### src/rtl/rgb_pkg.sv
// rgb_pkg: constants shared by the RGB PWM fader.
// PWM width default, channel indices into color_rgb, FSM states.
package rgb_pkg;

  localparam int PWM_BITS_DEF = 8;

  localparam int N_CH = 3;
  localparam int CH_R = 2;
  localparam int CH_G = 1;
  localparam int CH_B = 0;

  typedef enum logic {
    ST_IDLE = 1'b0,
    ST_RAMP = 1'b1
  } state_t;

endpackage

### src/rtl/rgb_channel_ramp.sv
// rgb_channel_ramp: one colour channel, duty ramps toward target.
// Ports: i_load latches i_target, i_step moves duty by at most STEP,
// i_pwm_cnt is the shared frame counter, o_pwm is the registered PWM,
// o_done_next says duty will equal target once the pending step lands.
module rgb_channel_ramp
  import rgb_pkg::*;
#(
  parameter int PWM_BITS = PWM_BITS_DEF,
  parameter int STEP     = 1
) (
  input  logic                clk,
  input  logic                rst,
  input  logic                i_load,
  input  logic [PWM_BITS-1:0] i_target,
  input  logic                i_step,
  input  logic [PWM_BITS-1:0] i_pwm_cnt,
  output logic                o_pwm,
  output logic                o_done_next
);

  localparam logic [PWM_BITS:0] W_STEP = (PWM_BITS+1)'(STEP);

  logic [PWM_BITS-1:0] r_duty;
  logic [PWM_BITS-1:0] r_target;
  logic                r_pwm;

  logic [PWM_BITS:0] w_duty_x;
  logic [PWM_BITS:0] w_tgt_x;
  logic [PWM_BITS:0] w_diff;
  logic [PWM_BITS:0] w_delta;
  logic [PWM_BITS:0] w_next_x;

  // Extra bit keeps the distance and the clamp free of wrap-around.
  always_comb begin
    w_duty_x = {1'b0, r_duty};
    w_tgt_x  = {1'b0, r_target};
    w_diff   = '0;
    w_delta  = '0;
    w_next_x = w_duty_x;
    if (w_tgt_x > w_duty_x) begin
      w_diff   = w_tgt_x - w_duty_x;
      w_delta  = (w_diff < W_STEP) ? w_diff : W_STEP;
      w_next_x = w_duty_x + w_delta;
    end else if (w_duty_x > w_tgt_x) begin
      w_diff   = w_duty_x - w_tgt_x;
      w_delta  = (w_diff < W_STEP) ? w_diff : W_STEP;
      w_next_x = w_duty_x - w_delta;
    end
  end

  assign o_done_next = (w_next_x == w_tgt_x);

  always_ff @(posedge clk) begin
    if (rst) begin
      r_duty   <= '0;
      r_target <= '0;
      r_pwm    <= 1'b0;
    end else begin
      if (i_load) r_target <= i_target;
      if (i_step) r_duty <= w_next_x[PWM_BITS-1:0];
      r_pwm <= (i_pwm_cnt < r_duty);
    end
  end

  assign o_pwm = r_pwm;

endmodule

### src/rtl/rgb_pwm_fader.sv
// rgb_pwm_fader: colour targets in, three glitch-free fading PWMs out.
// Ports: color_valid/color_ready/color_rgb handshake ({R,G,B}),
// red/green/blue_pwm to the LED driver, busy while ramping,
// frame_tick one clock after each PWM frame wrap.
module rgb_pwm_fader
  import rgb_pkg::*;
#(
  parameter int PWM_BITS    = PWM_BITS_DEF,
  parameter int PRESCALE    = 47,
  parameter int RAMP_FRAMES = 4,
  parameter int STEP        = 1
) (
  input  logic                  clk,
  input  logic                  rst,
  input  logic                  color_valid,
  output logic                  color_ready,
  input  logic [3*PWM_BITS-1:0] color_rgb,
  output logic                  red_pwm,
  output logic                  green_pwm,
  output logic                  blue_pwm,
  output logic                  busy,
  output logic                  frame_tick
);

  localparam int PS_W =
    (PRESCALE > 0) ? $clog2(PRESCALE + 1) : 1;
  localparam int FR_W =
    (RAMP_FRAMES > 1) ? $clog2(RAMP_FRAMES) : 1;

  localparam logic [PS_W-1:0] PS_MAX = PS_W'(PRESCALE);
  localparam logic [FR_W-1:0] FR_MAX = FR_W'(RAMP_FRAMES - 1);
  localparam logic [PWM_BITS-1:0] CNT_MAX = '1;

  state_t r_state;
  state_t w_state_nx;

  logic [PS_W-1:0]     r_presc;
  logic [PWM_BITS-1:0] r_pwm_cnt;
  logic [FR_W-1:0]     r_frm_cnt;
  logic                r_frame_tick;

  logic            w_tick;
  logic            w_frame_end;
  logic            w_accept;
  logic            w_step;
  logic            w_all_done;
  logic [N_CH-1:0] w_pwm;
  logic [N_CH-1:0] w_done;

  assign w_tick      = (r_presc == PS_MAX);
  assign w_frame_end = w_tick && (r_pwm_cnt == CNT_MAX);
  assign color_ready = (r_state == ST_IDLE);
  assign busy        = (r_state == ST_RAMP);
  assign w_accept    = color_valid && color_ready;
  assign w_step      = busy && w_frame_end &&
                       (r_frm_cnt == FR_MAX);
  assign w_all_done  = &w_done;

  always_ff @(posedge clk) begin
    if (rst) begin
      r_presc      <= '0;
      r_pwm_cnt    <= '0;
      r_frm_cnt    <= '0;
      r_frame_tick <= 1'b0;
    end else begin
      r_presc <= w_tick ? '0 : r_presc + 1'b1;
      if (w_tick) r_pwm_cnt <= r_pwm_cnt + 1'b1;
      r_frame_tick <= w_frame_end;
      // An accept on a frame edge restarts the count; that
      // edge does not count toward the first step.
      if (w_accept) begin
        r_frm_cnt <= '0;
      end else if (busy && w_frame_end) begin
        r_frm_cnt <= (r_frm_cnt == FR_MAX) ?
                     '0 : r_frm_cnt + 1'b1;
      end
    end
  end

  always_ff @(posedge clk) begin
    if (rst) r_state <= ST_IDLE;
    else     r_state <= w_state_nx;
  end

  always_comb begin
    w_state_nx = r_state;
    unique case (r_state)
      ST_IDLE: if (w_accept) w_state_nx = ST_RAMP;
      ST_RAMP: if (w_step && w_all_done) w_state_nx = ST_IDLE;
    endcase
  end

  for (genvar i = 0; i < N_CH; i++) begin : g_ch
    rgb_channel_ramp #(
      .PWM_BITS(PWM_BITS),
      .STEP    (STEP)
    ) u_ch (
      .clk        (clk),
      .rst        (rst),
      .i_load     (w_accept),
      .i_target   (color_rgb[i*PWM_BITS +: PWM_BITS]),
      .i_step     (w_step),
      .i_pwm_cnt  (r_pwm_cnt),
      .o_pwm      (w_pwm[i]),
      .o_done_next(w_done[i])
    );
  end

  assign red_pwm    = w_pwm[CH_R];
  assign green_pwm  = w_pwm[CH_G];
  assign blue_pwm   = w_pwm[CH_B];
  assign frame_tick = r_frame_tick;

endmodule

### config.mk
export PLATFORM = asap7
export DESIGN_NAME = rgb_pwm_fader
export DESIGN_NICKNAME = d
export VERILOG_FILES = /design/src/rtl/rgb_pkg.sv /design/src/rtl/rgb_channel_ramp.sv /design/src/rtl/rgb_pwm_fader.sv
export SDC_FILE = /design/constraint.sdc
export NUM_CORES = 1
export LEC_CHECK = 0
export BUFFER_PORTS_ARGS = -buffer_cell BUFx3_ASAP7_75t_R
export CORE_AREA = 2 2 15.6 15.8
export CORNER = WC
export CTS_CLUSTER_DIAMETER = 10
export DETAILED_ROUTE_END_ITERATION = 7
export DIE_AREA = 0 0 17.6 17.8
export PLACE_DENSITY_LB_ADDON = 0.12
export SLEW_MARGIN = 20
export SYNTH_ARGS = -nofsm -noshare
export SYNTH_HDL_FRONTEND = slang
export SYNTH_SLANG_ARGS = --single-unit
### constraint.sdc
# times in ps, capacitances in fF
create_clock -name clk -period 860 [get_ports clk]
set_input_delay 129 -clock clk [delete_from_list [all_inputs] [get_ports clk]]
set_output_delay 129 -clock clk [all_outputs]
set_load 2 [all_outputs]
==> results of run 1 <==
-- cells in the mapped netlist --
| master | count | area share |
|---|---|---|
| AO211x2 | 3 | 0.0096 |
| OAI22x1 | 7 | 0.014 |
| OA221x2 | 1 | 0.0032 |
| AO22x1 | 5 | 0.0090 |
| AND5x1 | 2 | 0.0032 |
| OA211x2 | 35 | 0.056 |
| BUFx2 | 68 | 0.068 |
| OA22x2 | 3 | 0.0060 |
| INVx1 | 49 | 0.030 |
| AO21x1 | 14 | 0.017 |
| MAJx2 | 24 | 0.043 |
| AO32x1 | 5 | 0.0080 |
| NAND3x1 | 3 | 0.0066 |
| AOI22x1 | 3 | 0.0060 |
| AND3x1 | 30 | 0.036 |
| AND4x1 | 15 | 0.021 |
| NOR3x1 | 6 | 0.013 |
| OR2x2 | 10 | 0.012 |
| DFFHQNx1 | 69 | 0.28 |
| XNOR2x2 | 40 | 0.088 |
| OA21x2 | 17 | 0.024 |
| OR5x1 | 10 | 0.016 |
| OA31x2 | 1 | 0.0030 |
| OR3x1 | 20 | 0.024 |
| AND2x2 | 29 | 0.035 |
| OAI21x1 | 9 | 0.014 |
| XOR2x2 | 18 | 0.040 |
| NAND2x1 | 53 | 0.064 |
| AOI21x1 | 9 | 0.014 |
| OR4x1 | 9 | 0.013 |
| NOR2x1 | 19 | 0.023 |
| AO221x1 | 1 | 0.0020 |
-- power groups by stage --
| stage | clock [mW] | sequential (mW) | combinational (mW) |
|---|---|---|---|
| final | 0.0496 | 0.0806 | 0.0511 |
| after global routing | 0.0530 | 0.0808 | 0.0535 |
| after CTS | 0.0509 | 0.0806 | 0.0505 |
| after detailed placement | 0 | 0.0836 | 0.0503 |
| after global placement | 0 | 0.0837 | 0.0502 |
| after floorplan | 0 | 0.0832 | 0.0453 |
-- sequential cells by signal, summed over array words and instances (netlist names) --
name                count
busy                    1
frame_tick              1
g_ch.u_ch.o_pwm         3
g_ch.u_ch.r_duty       24
g_ch.u_ch.r_target     24
r_frm_cnt               2
r_presc                 6
r_pwm_cnt               8
-- per-layer routing --
layer | global-route usage | vias up | share of wire
M2 | 0.135 | 2694 | 0.42
M1 | - | 1968 | -
M6 | 0 | 0 | 0
M3 | 0.115 | 215 | 0.48
M4 | 0.0196 | 31 | 0.072
M7 | 0 | - | 0
M5 | 0.0151 | 0 | 0.023
-- cell usage in the layout (no fill, tap or decap), types with 2 or more instances in the layout --
cell,instances
BUFx2,8
AO32x1,5
OR5x1,10
AOI22x1,3
NAND2x1,53
AOI21x1,9
AND5x1,2
XNOR2x2,40
OA21x2,17
NOR3x1,6
NOR2x1,19
AND4x1,15
INVx3,2
OAI22x1,7
AND2x2,29
XOR2x2,18
AND3x1,30
INVx1,48
NAND3x1,3
OR3x1,20
OA22x2,3
MAJx2,24
AO22x1,5
BUFx3,33
DFFHQNx1,69
OR4x1,9
BUFx12f,2
AO211x2,3
AO21x1,14
OR2x2,10
OAI21x1,9
OA211x2,35
BUFx4,9
INVx5,3
-- kinds of logic after synthesis --
logic type	after synthesis	share of synthesized area
adders and majority gates	24	0.0434
xor gates and xnor gates	58	0.128
DFF	69	0.277
and+or+nand+nor	206	0.267
AOI/OAI and AO/OA	113	0.187
buffers and inverters	117	0.0978
-- worst max-delay path by stage --
stage,depth (start not counted),to,startpoint,slack [ps]
after floorplan,10,busy$_SDFF_PP0_,r_presc[0]$_SDFF_PP0_,88
after global placement,10,busy$_SDFF_PP0_,r_presc[0]$_SDFF_PP0_,78
after detailed placement,10,busy$_SDFF_PP0_,r_presc[0]$_SDFF_PP0_,67
after CTS,10,busy$_SDFF_PP0_,r_presc[0]$_SDFF_PP0_,59
after global routing,10,busy$_SDFF_PP0_,r_presc[0]$_SDFF_PP0_,38
final,10,busy$_SDFF_PP0_,r_presc[0]$_SDFF_PP0_,57
-- stage by stage --
step | cell area, µm² | setup WS, ps
final | 76.3 | 57.4
after global routing | 76.3 | 38.3
after CTS | 75.8 | 58.6
after detailed placement | 74.0 | 66.5
after global placement | 74.0 | 77.5
after floorplan | 72.6 | 88.1
-- area by class of cell --
cell class | instances | area [µm²]
clock buffers | 10 | 0.991
clock inverters | 6 | 0.773
fillers | 915 | 106
inverters | 49 | 2.16
multi-input cells | 401 | 45.4
flip-flops and latches | 69 | 20.1
well taps | 100 | 2.92
repair buffers | 42 | 3.92
==> results_dict.tcl, run 1 <==
set metrics [dict create \
    setup_violations 0 \
    r2r-end "busy$_SDFF_PP0_" \
    viasPerCell 7.25 \
    worstHoldPathType "input port to flip-flop" \
    postCtsSetupBuffers 0 \
    start_util 0.398 \
    grt_max_degree 51 \
    power_density_nw_per_um2 2380 \
    rrSetupSlack_ps 57 \
    start_kind "flip-flop" \
    ys_seq_elements 69 \
    worst_slew_margin_rel 0.254 \
    critPathBufInv 0 \
    dieArea_um2 313 \
    crit_path_cell_trace "OR2x2 > OR5x1 > OR5x1 > OR4x1 > OR4x1 > OR2x2 > OR5x1 > OR5x1 > OR5x1 > OA21x2" \
    portBuffers 32 \
    reg2regPathDepth 10 \
    m4WireLength_um 108 \
    worst_pin_slew_ps 239 \
    fin_util 0.419 \
    peakVddDrop_mv 0.758 \
    grt_usage 0.0584 \
    h-tree-depth 3 \
    cp_slowest_cell "OR5x1" \
    grt_pass1_wl_um 2350 \
    rsz0062_at_grt "no" \
    clock-sinks 69 \
    critPathMaxStageDelay_ps 96 \
    worstPathArrival_ps 896 \
    syn2layout_area_growth_pct 5.04 \
    total_power_uw 181 \
    postCtsHoldBufs 0 \
    crit_path_frequent_cell "OR5x1" \
    diodes 0 \
    min_to "g_ch[1].u_ch.r_duty[4]$_SDFFE_PP0P_" \
    hold_depth 2 \
    fin_skew_ps 7.48 \
    cts_resized 0 \
    fin_nets 599 \
    synth_area_um2 72.6 \
    rows 50 \
    gr-total-overflow 0 \
    critPathRequiredTime_ps 953 \
    p_comb_frac 0.282 \
    die_h_um 17.8 \
    vias 4908 \
    grt_pass1_vias 4584 \
    holdCritStartpoint "rst" \
    period_share 0.933 \
    stdcell_count 677 \
    wl_m3_um 726 \
    ant_nets 0 \
    clock-root-buffer "BUFx4" \
    min_period_ps 803 \
    clk_pin_slew_worst_paths_ps 39 \
    place_congestion 0.558 \
    clock_latency_ps 95 \
    dp_cells 659 \
    pwr-share-seq 0.445 \
    drt-initial-drc-count 56 \
    clkPwrFrac 0.273 \
    wirelength_um 1510 \
    ys_seq_area_frac 0.277 \
    dr.pass1.iters 4 \
    cts_buffers 9 \
    drive_above_1_share 0.416 \
    clockBufferDepth 2 \
    cp_top_family "simple AND/OR/NAND/NOR gates" \
    core_region_area_um2 182 \
    yosys_warnings 1 \
    synth.distinct_cells 32 \
    report.final.slew_viol_count 0 \
    num_io_pins 33 \
    cts_tree "built" \
    reg2reg_from "r_presc[0]$_SDFF_PP0_" \
    fin_setup_tns_ps 0 \
    p_switching_uw 57.7 \
    die_width_um 17.6 \
    cap_violations 0 \
    synthCells 587 \
    internal_power_uw 123 \
    synth_area_per_cell_um2 0.124 \
    whs_ps 65.1 \
    path_max_fanout 5 \
    synth_nets 614 \
    crit_type "flip-flop to flip-flop" \
    wire_per_inst_um 2.22 \
    endpoint_kind "flip-flop" \
    route.detailed.drc 0 \
    status "completed" \
    finalHoldViolCount 0 \
    swShare 0.319 \
    fmax_mhz 1250 \
    m2_length_um 638 \
    leakagePower_nw 972 \
    dpl.hpwl_um 1130 \
]
No activity file was read; power rests on OpenSTA's default activity.
==> inputs of run 2 (changes only) <==
Settings changed: CORE_AREA 2 2 15.6 15.8 to 2 2 17.7 17.9, DIE_AREA 0 0 17.6 17.8 to 0 0 19.7 19.9, GPL_ROUTABILITY_DRIVEN from default to 0, PLACE_DENSITY_LB_ADDON 0.12 to 0.25.
==> run 2 against run 1 <==
Effect of this change: critical path depth unchanged; via count shrank 0.86%; hold slack got worse by 1.1 ps; first-iteration DRC count is 29% higher; combinational power decreased by 1%; clock skew shrank 1.0 ps; routed wire length increased by 1.6%; total power rose by 4.6%; utilization shrank 11 points; critical path type unchanged; critical endpoint unchanged; largest power group unchanged.
==> results_dict.tcl, run 2 (synthesized netlist as in run 1, its figures left out) <==
set metrics [dict create \
    status "completed" \
    diodes 0 \
    wirelength_um 1530 \
    peakVddDrop_mv 0.620 \
    die_width_um 19.7 \
    endpoint_kind "flip-flop" \
    final_common_cell "DFFHQNx1" \
    crit_type "flip-flop to flip-flop" \
    setup_violations 0 \
    period_share 0.930 \
    clock_latency_ps 95 \
    dpl.hpwl_um 1170 \
    vias 4866 \
    clockBufferDepth 2 \
    grt_pass1_vias 4576 \
    syn2layout_area_growth_pct 4.98 \
    clock-root-buffer "BUFx4" \
    viasPerCell 7.06 \
    worstPathArrival_ps 893 \
    postCtsSetupBuffers 0 \
    clock-sinks 69 \
    drt-initial-drc-count 72 \
    clk_pin_slew_worst_paths_ps 39 \
    finalHoldViolCount 0 \
    fin_nets 595 \
    grt_pass1_wl_um 2400 \
    worst_pin_slew_ps 207 \
    final_cell_mix "DFFHQNx1 (69), NAND2x1 (53), INVx1 (48)" \
    fin_skew_ps 6.48 \
    num_io_pins 33 \
    power_density_nw_per_um2 2490 \
    dieArea_um2 392 \
    h-tree-depth 3 \
    cts_resized 0 \
    largestRegisters "g_ch.u_ch.r_duty x24, g_ch.u_ch.r_target x24, r_pwm_cnt x8" \
    ant_nets 0 \
    core_region_area_um2 244 \
    path_max_fanout 5 \
    m2_length_um 660 \
    wire_per_inst_um 2.22 \
    grt_usage 0.0480 \
    min_period_ps 800 \
    grt_max_degree 44 \
    gr-total-overflow 0 \
    rsz0062_at_grt "no" \
    fin_setup_tns_ps 0 \
    worst_slew_margin_rel 0.352 \
    worstHoldPathType "input port to flip-flop" \
    portBuffers 32 \
    wl_m3_um 734 \
    route.detailed.drc 0 \
    cts_buffers 9 \
    leakagePower_nw 967 \
    m4WireLength_um 78 \
    postCtsHoldBufs 0 \
    start_util 0.297 \
    cap_violations 0 \
    total_power_uw 189 \
    start_kind "flip-flop" \
    dr.pass1.iters 4 \
    drive_above_1_share 0.412 \
    cts_tree "built" \
    report.final.slew_viol_count 0 \
    fmax_mhz 1250 \
    critPathRequiredTime_ps 954 \
    highest_layer "M5" \
    die_h_um 19.9 \
    rows 58 \
]
[run 2: per-layer routing]
metal | GRT usage | vias to the layer above
M6 | 0 | 0
M3 | 0.0942 | 186
M5 | 0.0183 | 0
M2 | 0.109 | 2680
M1 | - | 1960
M4 | 0.0116 | 40
M7 | 0 | -
[run 2: worst paths after layout]
| path | from | to | slack (ps) | cells past startpoint |
|---|---|---|---|---|
| max | r_presc[0]$_SDFF_PP0_ | busy$_SDFF_PP0_ | 60 | 10 |
| min | rst | g_ch[1].u_ch.o_pwm$_SDFF_PP0_ | 64 | 2 |
| max reg2reg | r_presc[0]$_SDFF_PP0_ | busy$_SDFF_PP0_ | 60 | 10 |
| min reg2reg | r_presc[0]$_SDFF_PP0_ | r_presc[0]$_SDFF_PP0_ | 102 | 1 |
[run 2: power by group]
part	switching (mW)	total [mW]	leakage [nW]	internal [mW]
sequential	0.00327	0.0807	181	0.0772
combinational	0.0237	0.0504	752	0.0259
clock	0.0308	0.0584	34.2	0.0276
total	0.0578	0.189	967	0.131
[run 2: layout make-up]
class	count	area, µm²
Timing Repair Buffer	38	3.25
Inverter	49	2.16
Tap cell	116	3.38
Clock buffer	11	1.43
Clock inverter	5	0.496
Sequential cell	69	20.1
Fill cell	1130	168
Multi-Input combinational cell	401	45.4
[run 2: critical path, cell delays in order, from the launching register on]
cell and delay [ps]:
DFFHQNx1 94, OR2x2 51, OR5x1 92, OR5x1 96, OR4x1 87, OR4x1 84, OR2x2 47, OR5x1 60
OR5x1 73, OR5x1 74, OA21x2 39
[run 2: stage by stage]
stage          utilization  setup WS, ps  instances  hold slack [ps]  cell area [µm²]
2_1_floorplan            -          88.1        587             98.7             72.6
3_3_place_gp         0.304          77.9        673              101             74.3
3_5_place_dp         0.304          68.6        673              103             74.3
4_1_cts              0.312          62.1        689             61.2             76.2
5_1_grt              0.312          41.0        689             59.8             76.2
6_report             0.312          60.2        689             64.0             76.2
==> inputs of run 3 (changes only) <==
Settings changed: CORE_AREA 2 2 17.7 17.9 to 3 3 18.7 18.9, DIE_AREA 0 0 19.7 19.9 to 0 0 21.7 21.9.
==> run 3 against run 2 <==
Effect of this change: largest cell class unchanged; hold slack improved by 2.2 ps; global-route usage decreased by 0.84 points; design area unchanged; largest power group unchanged; critical endpoint unchanged; critical path depth unchanged; via count increased by 0.53%; clock skew increased by 2.8 ps; maximum frequency decreased by 0.42%; sequential cell count unchanged; setup slack got worse by 3.3 ps; register-to-register slack got worse by 3 ps; non-clock buffer count increased by 1.
==> results_dict.tcl, run 3 (synthesized netlist as in run 1, its figures left out) <==
set metrics [dict create \
    status "completed" \
    start_util 0.296 \
    pre_cts_slack_ps 66.4 \
    cap_violations 0 \
    hold_depth 2 \
    fin_util 0.311 \
    start_kind "flip-flop" \
    die_h_um 21.9 \
    grt_pass1_wl_um 2420 \
    clock-sinks 69 \
    clockBufferDepth 2 \
    fin_skew_ps 9.27 \
    worstHoldPathType "input port to flip-flop" \
    reg2regPathDepth 10 \
    cts_tree "built" \
    leakagePower_nw 962 \
    final_common_cell "DFFHQNx1" \
    holdCritStartpoint "rst" \
    fmax_mhz 1250 \
    period_share 0.934 \
    viasPerCell 7.09 \
    fin_nets 596 \
    setup_violations 0 \
    rsz0062_at_grt "no" \
    pwr-share-seq 0.440 \
    endpoint_kind "flip-flop" \
    cts_resized 0 \
    die_width_um 21.7 \
    route.detailed.drc 0 \
    reg2reg_from "r_presc[0]$_SDFF_PP0_" \
    dpl.hpwl_um 1200 \
    whs_ps 66.2 \
    swShare 0.328 \
    grt_pass1_vias 4570 \
    vias 4892 \
    p_comb_frac 0.276 \
    final_cell_mix "DFFHQNx1 (69), NAND2x1 (53), INVx1 (48)" \
    worst_pin_slew_ps 231 \
    h-tree-depth 3 \
    dr.pass1.iters 3 \
    largestRegisters "g_ch.u_ch.r_duty x24, g_ch.u_ch.r_target x24, r_pwm_cnt x8" \
    drive_above_1_share 0.413 \
    postCtsHoldBufs 0 \
    portBuffers 32 \
    clock_latency_ps 98 \
    internal_power_uw 122 \
    ant_nets 0 \
    rows 58 \
    placed_area_um2 74.4 \
    dieArea_um2 475 \
    clock-root-buffer "BUFx4" \
    cts_buffers 9 \
    report.final.slew_viol_count 0 \
    clk_pin_slew_worst_paths_ps 43 \
    critPathRequiredTime_ps 955 \
    total_power_uw 183 \
    gr-total-overflow 0 \
    grt_max_degree 46 \
    path_max_fanout 5 \
    wire_per_inst_um 2.27 \
    power_density_nw_per_um2 2400 \
    dp_cells 674 \
    grt_usage 0.0396 \
    min_period_ps 803 \
    min_to "g_ch[1].u_ch.r_duty[4]$_SDFFE_PP0P_" \
    core_region_area_um2 245 \
    peakVddDrop_mv 0.569 \
    diodes 0 \
    crit_type "flip-flop to flip-flop" \
    finalHoldViolCount 0 \
    wirelength_um 1570 \
    critPathLaunch "r_presc[0]$_SDFF_PP0_" \
    fin_setup_tns_ps 0 \
    r2r-end "busy$_SDFF_PP0_" \
    syn2layout_area_growth_pct 4.98 \
    worstPathArrival_ps 898 \
    drt-initial-drc-count 141 \
    clkPwrFrac 0.284 \
    layout_setup_ws_ps 56.9 \
    worst_slew_margin_rel 0.277 \
    num_io_pins 33 \
    rrSetupSlack_ps 57 \
    postCtsSetupBuffers 0 \
    stdcell_count 690 \
    stdcell_area_um2 76.2 \
    p_switching_uw 60.0 \
]
-- run 3: layer usage --
layer / part of all wire / wire length [µm] / vias to the layer above / track usage
M4: 0.058 / 91 / 43 / 0.0108
M3: 0.46 / 726 / 179 / 0.0756
M7: 0 / 0 / - / 0
M1: - / - / 1962 / -
M2: 0.43 / 678 / 2708 / 0.0899
M5: 0.045 / 70 / 0 / 0.0165
M6: 0 / 0 / 0 / 0
-- run 3: final cells by class --
class,count,area (µm²)
inverters,49,2.16
fillers,1154,169
well taps,116,3.38
clock inverters,7,0.933
clock buffers,9,0.919
flip-flops and latches,69,20.1
multi-input cells,401,45.4
repair buffers,39,3.32
-- run 3: worst max path at each step --
stage	endpoint	cells past startpoint
after floorplan	busy$_SDFF_PP0_	10
after global placement	busy$_SDFF_PP0_	10
after detailed placement	busy$_SDFF_PP0_	10
after CTS	busy$_SDFF_PP0_	10
after global routing	busy$_SDFF_PP0_	10
final	busy$_SDFF_PP0_	10
-- run 3: power by group through the flow --
| stage | logic (mW) | registers, mW | clock network [mW] |
|---|---|---|---|
| after global routing | 0.0529 | 0.0808 | 0.0561 |
| after detailed placement | 0.0503 | 0.0838 | 0 |
| after CTS | 0.0506 | 0.0806 | 0.0533 |
| final | 0.0505 | 0.0806 | 0.0520 |
| after floorplan | 0.0453 | 0.0832 | 0 |
| after global placement | 0.0504 | 0.0838 | 0 |
-- run 3: worst max-delay path: stages, from the launching register on --
cell	delay, ps
DFFHQNx1	95
OR2x2	51
OR5x1	93
OR5x1	95
OR4x1	86
OR4x1	83
OR2x2	47
OR5x1	61
OR5x1	73
OR5x1	75
OA21x2	39
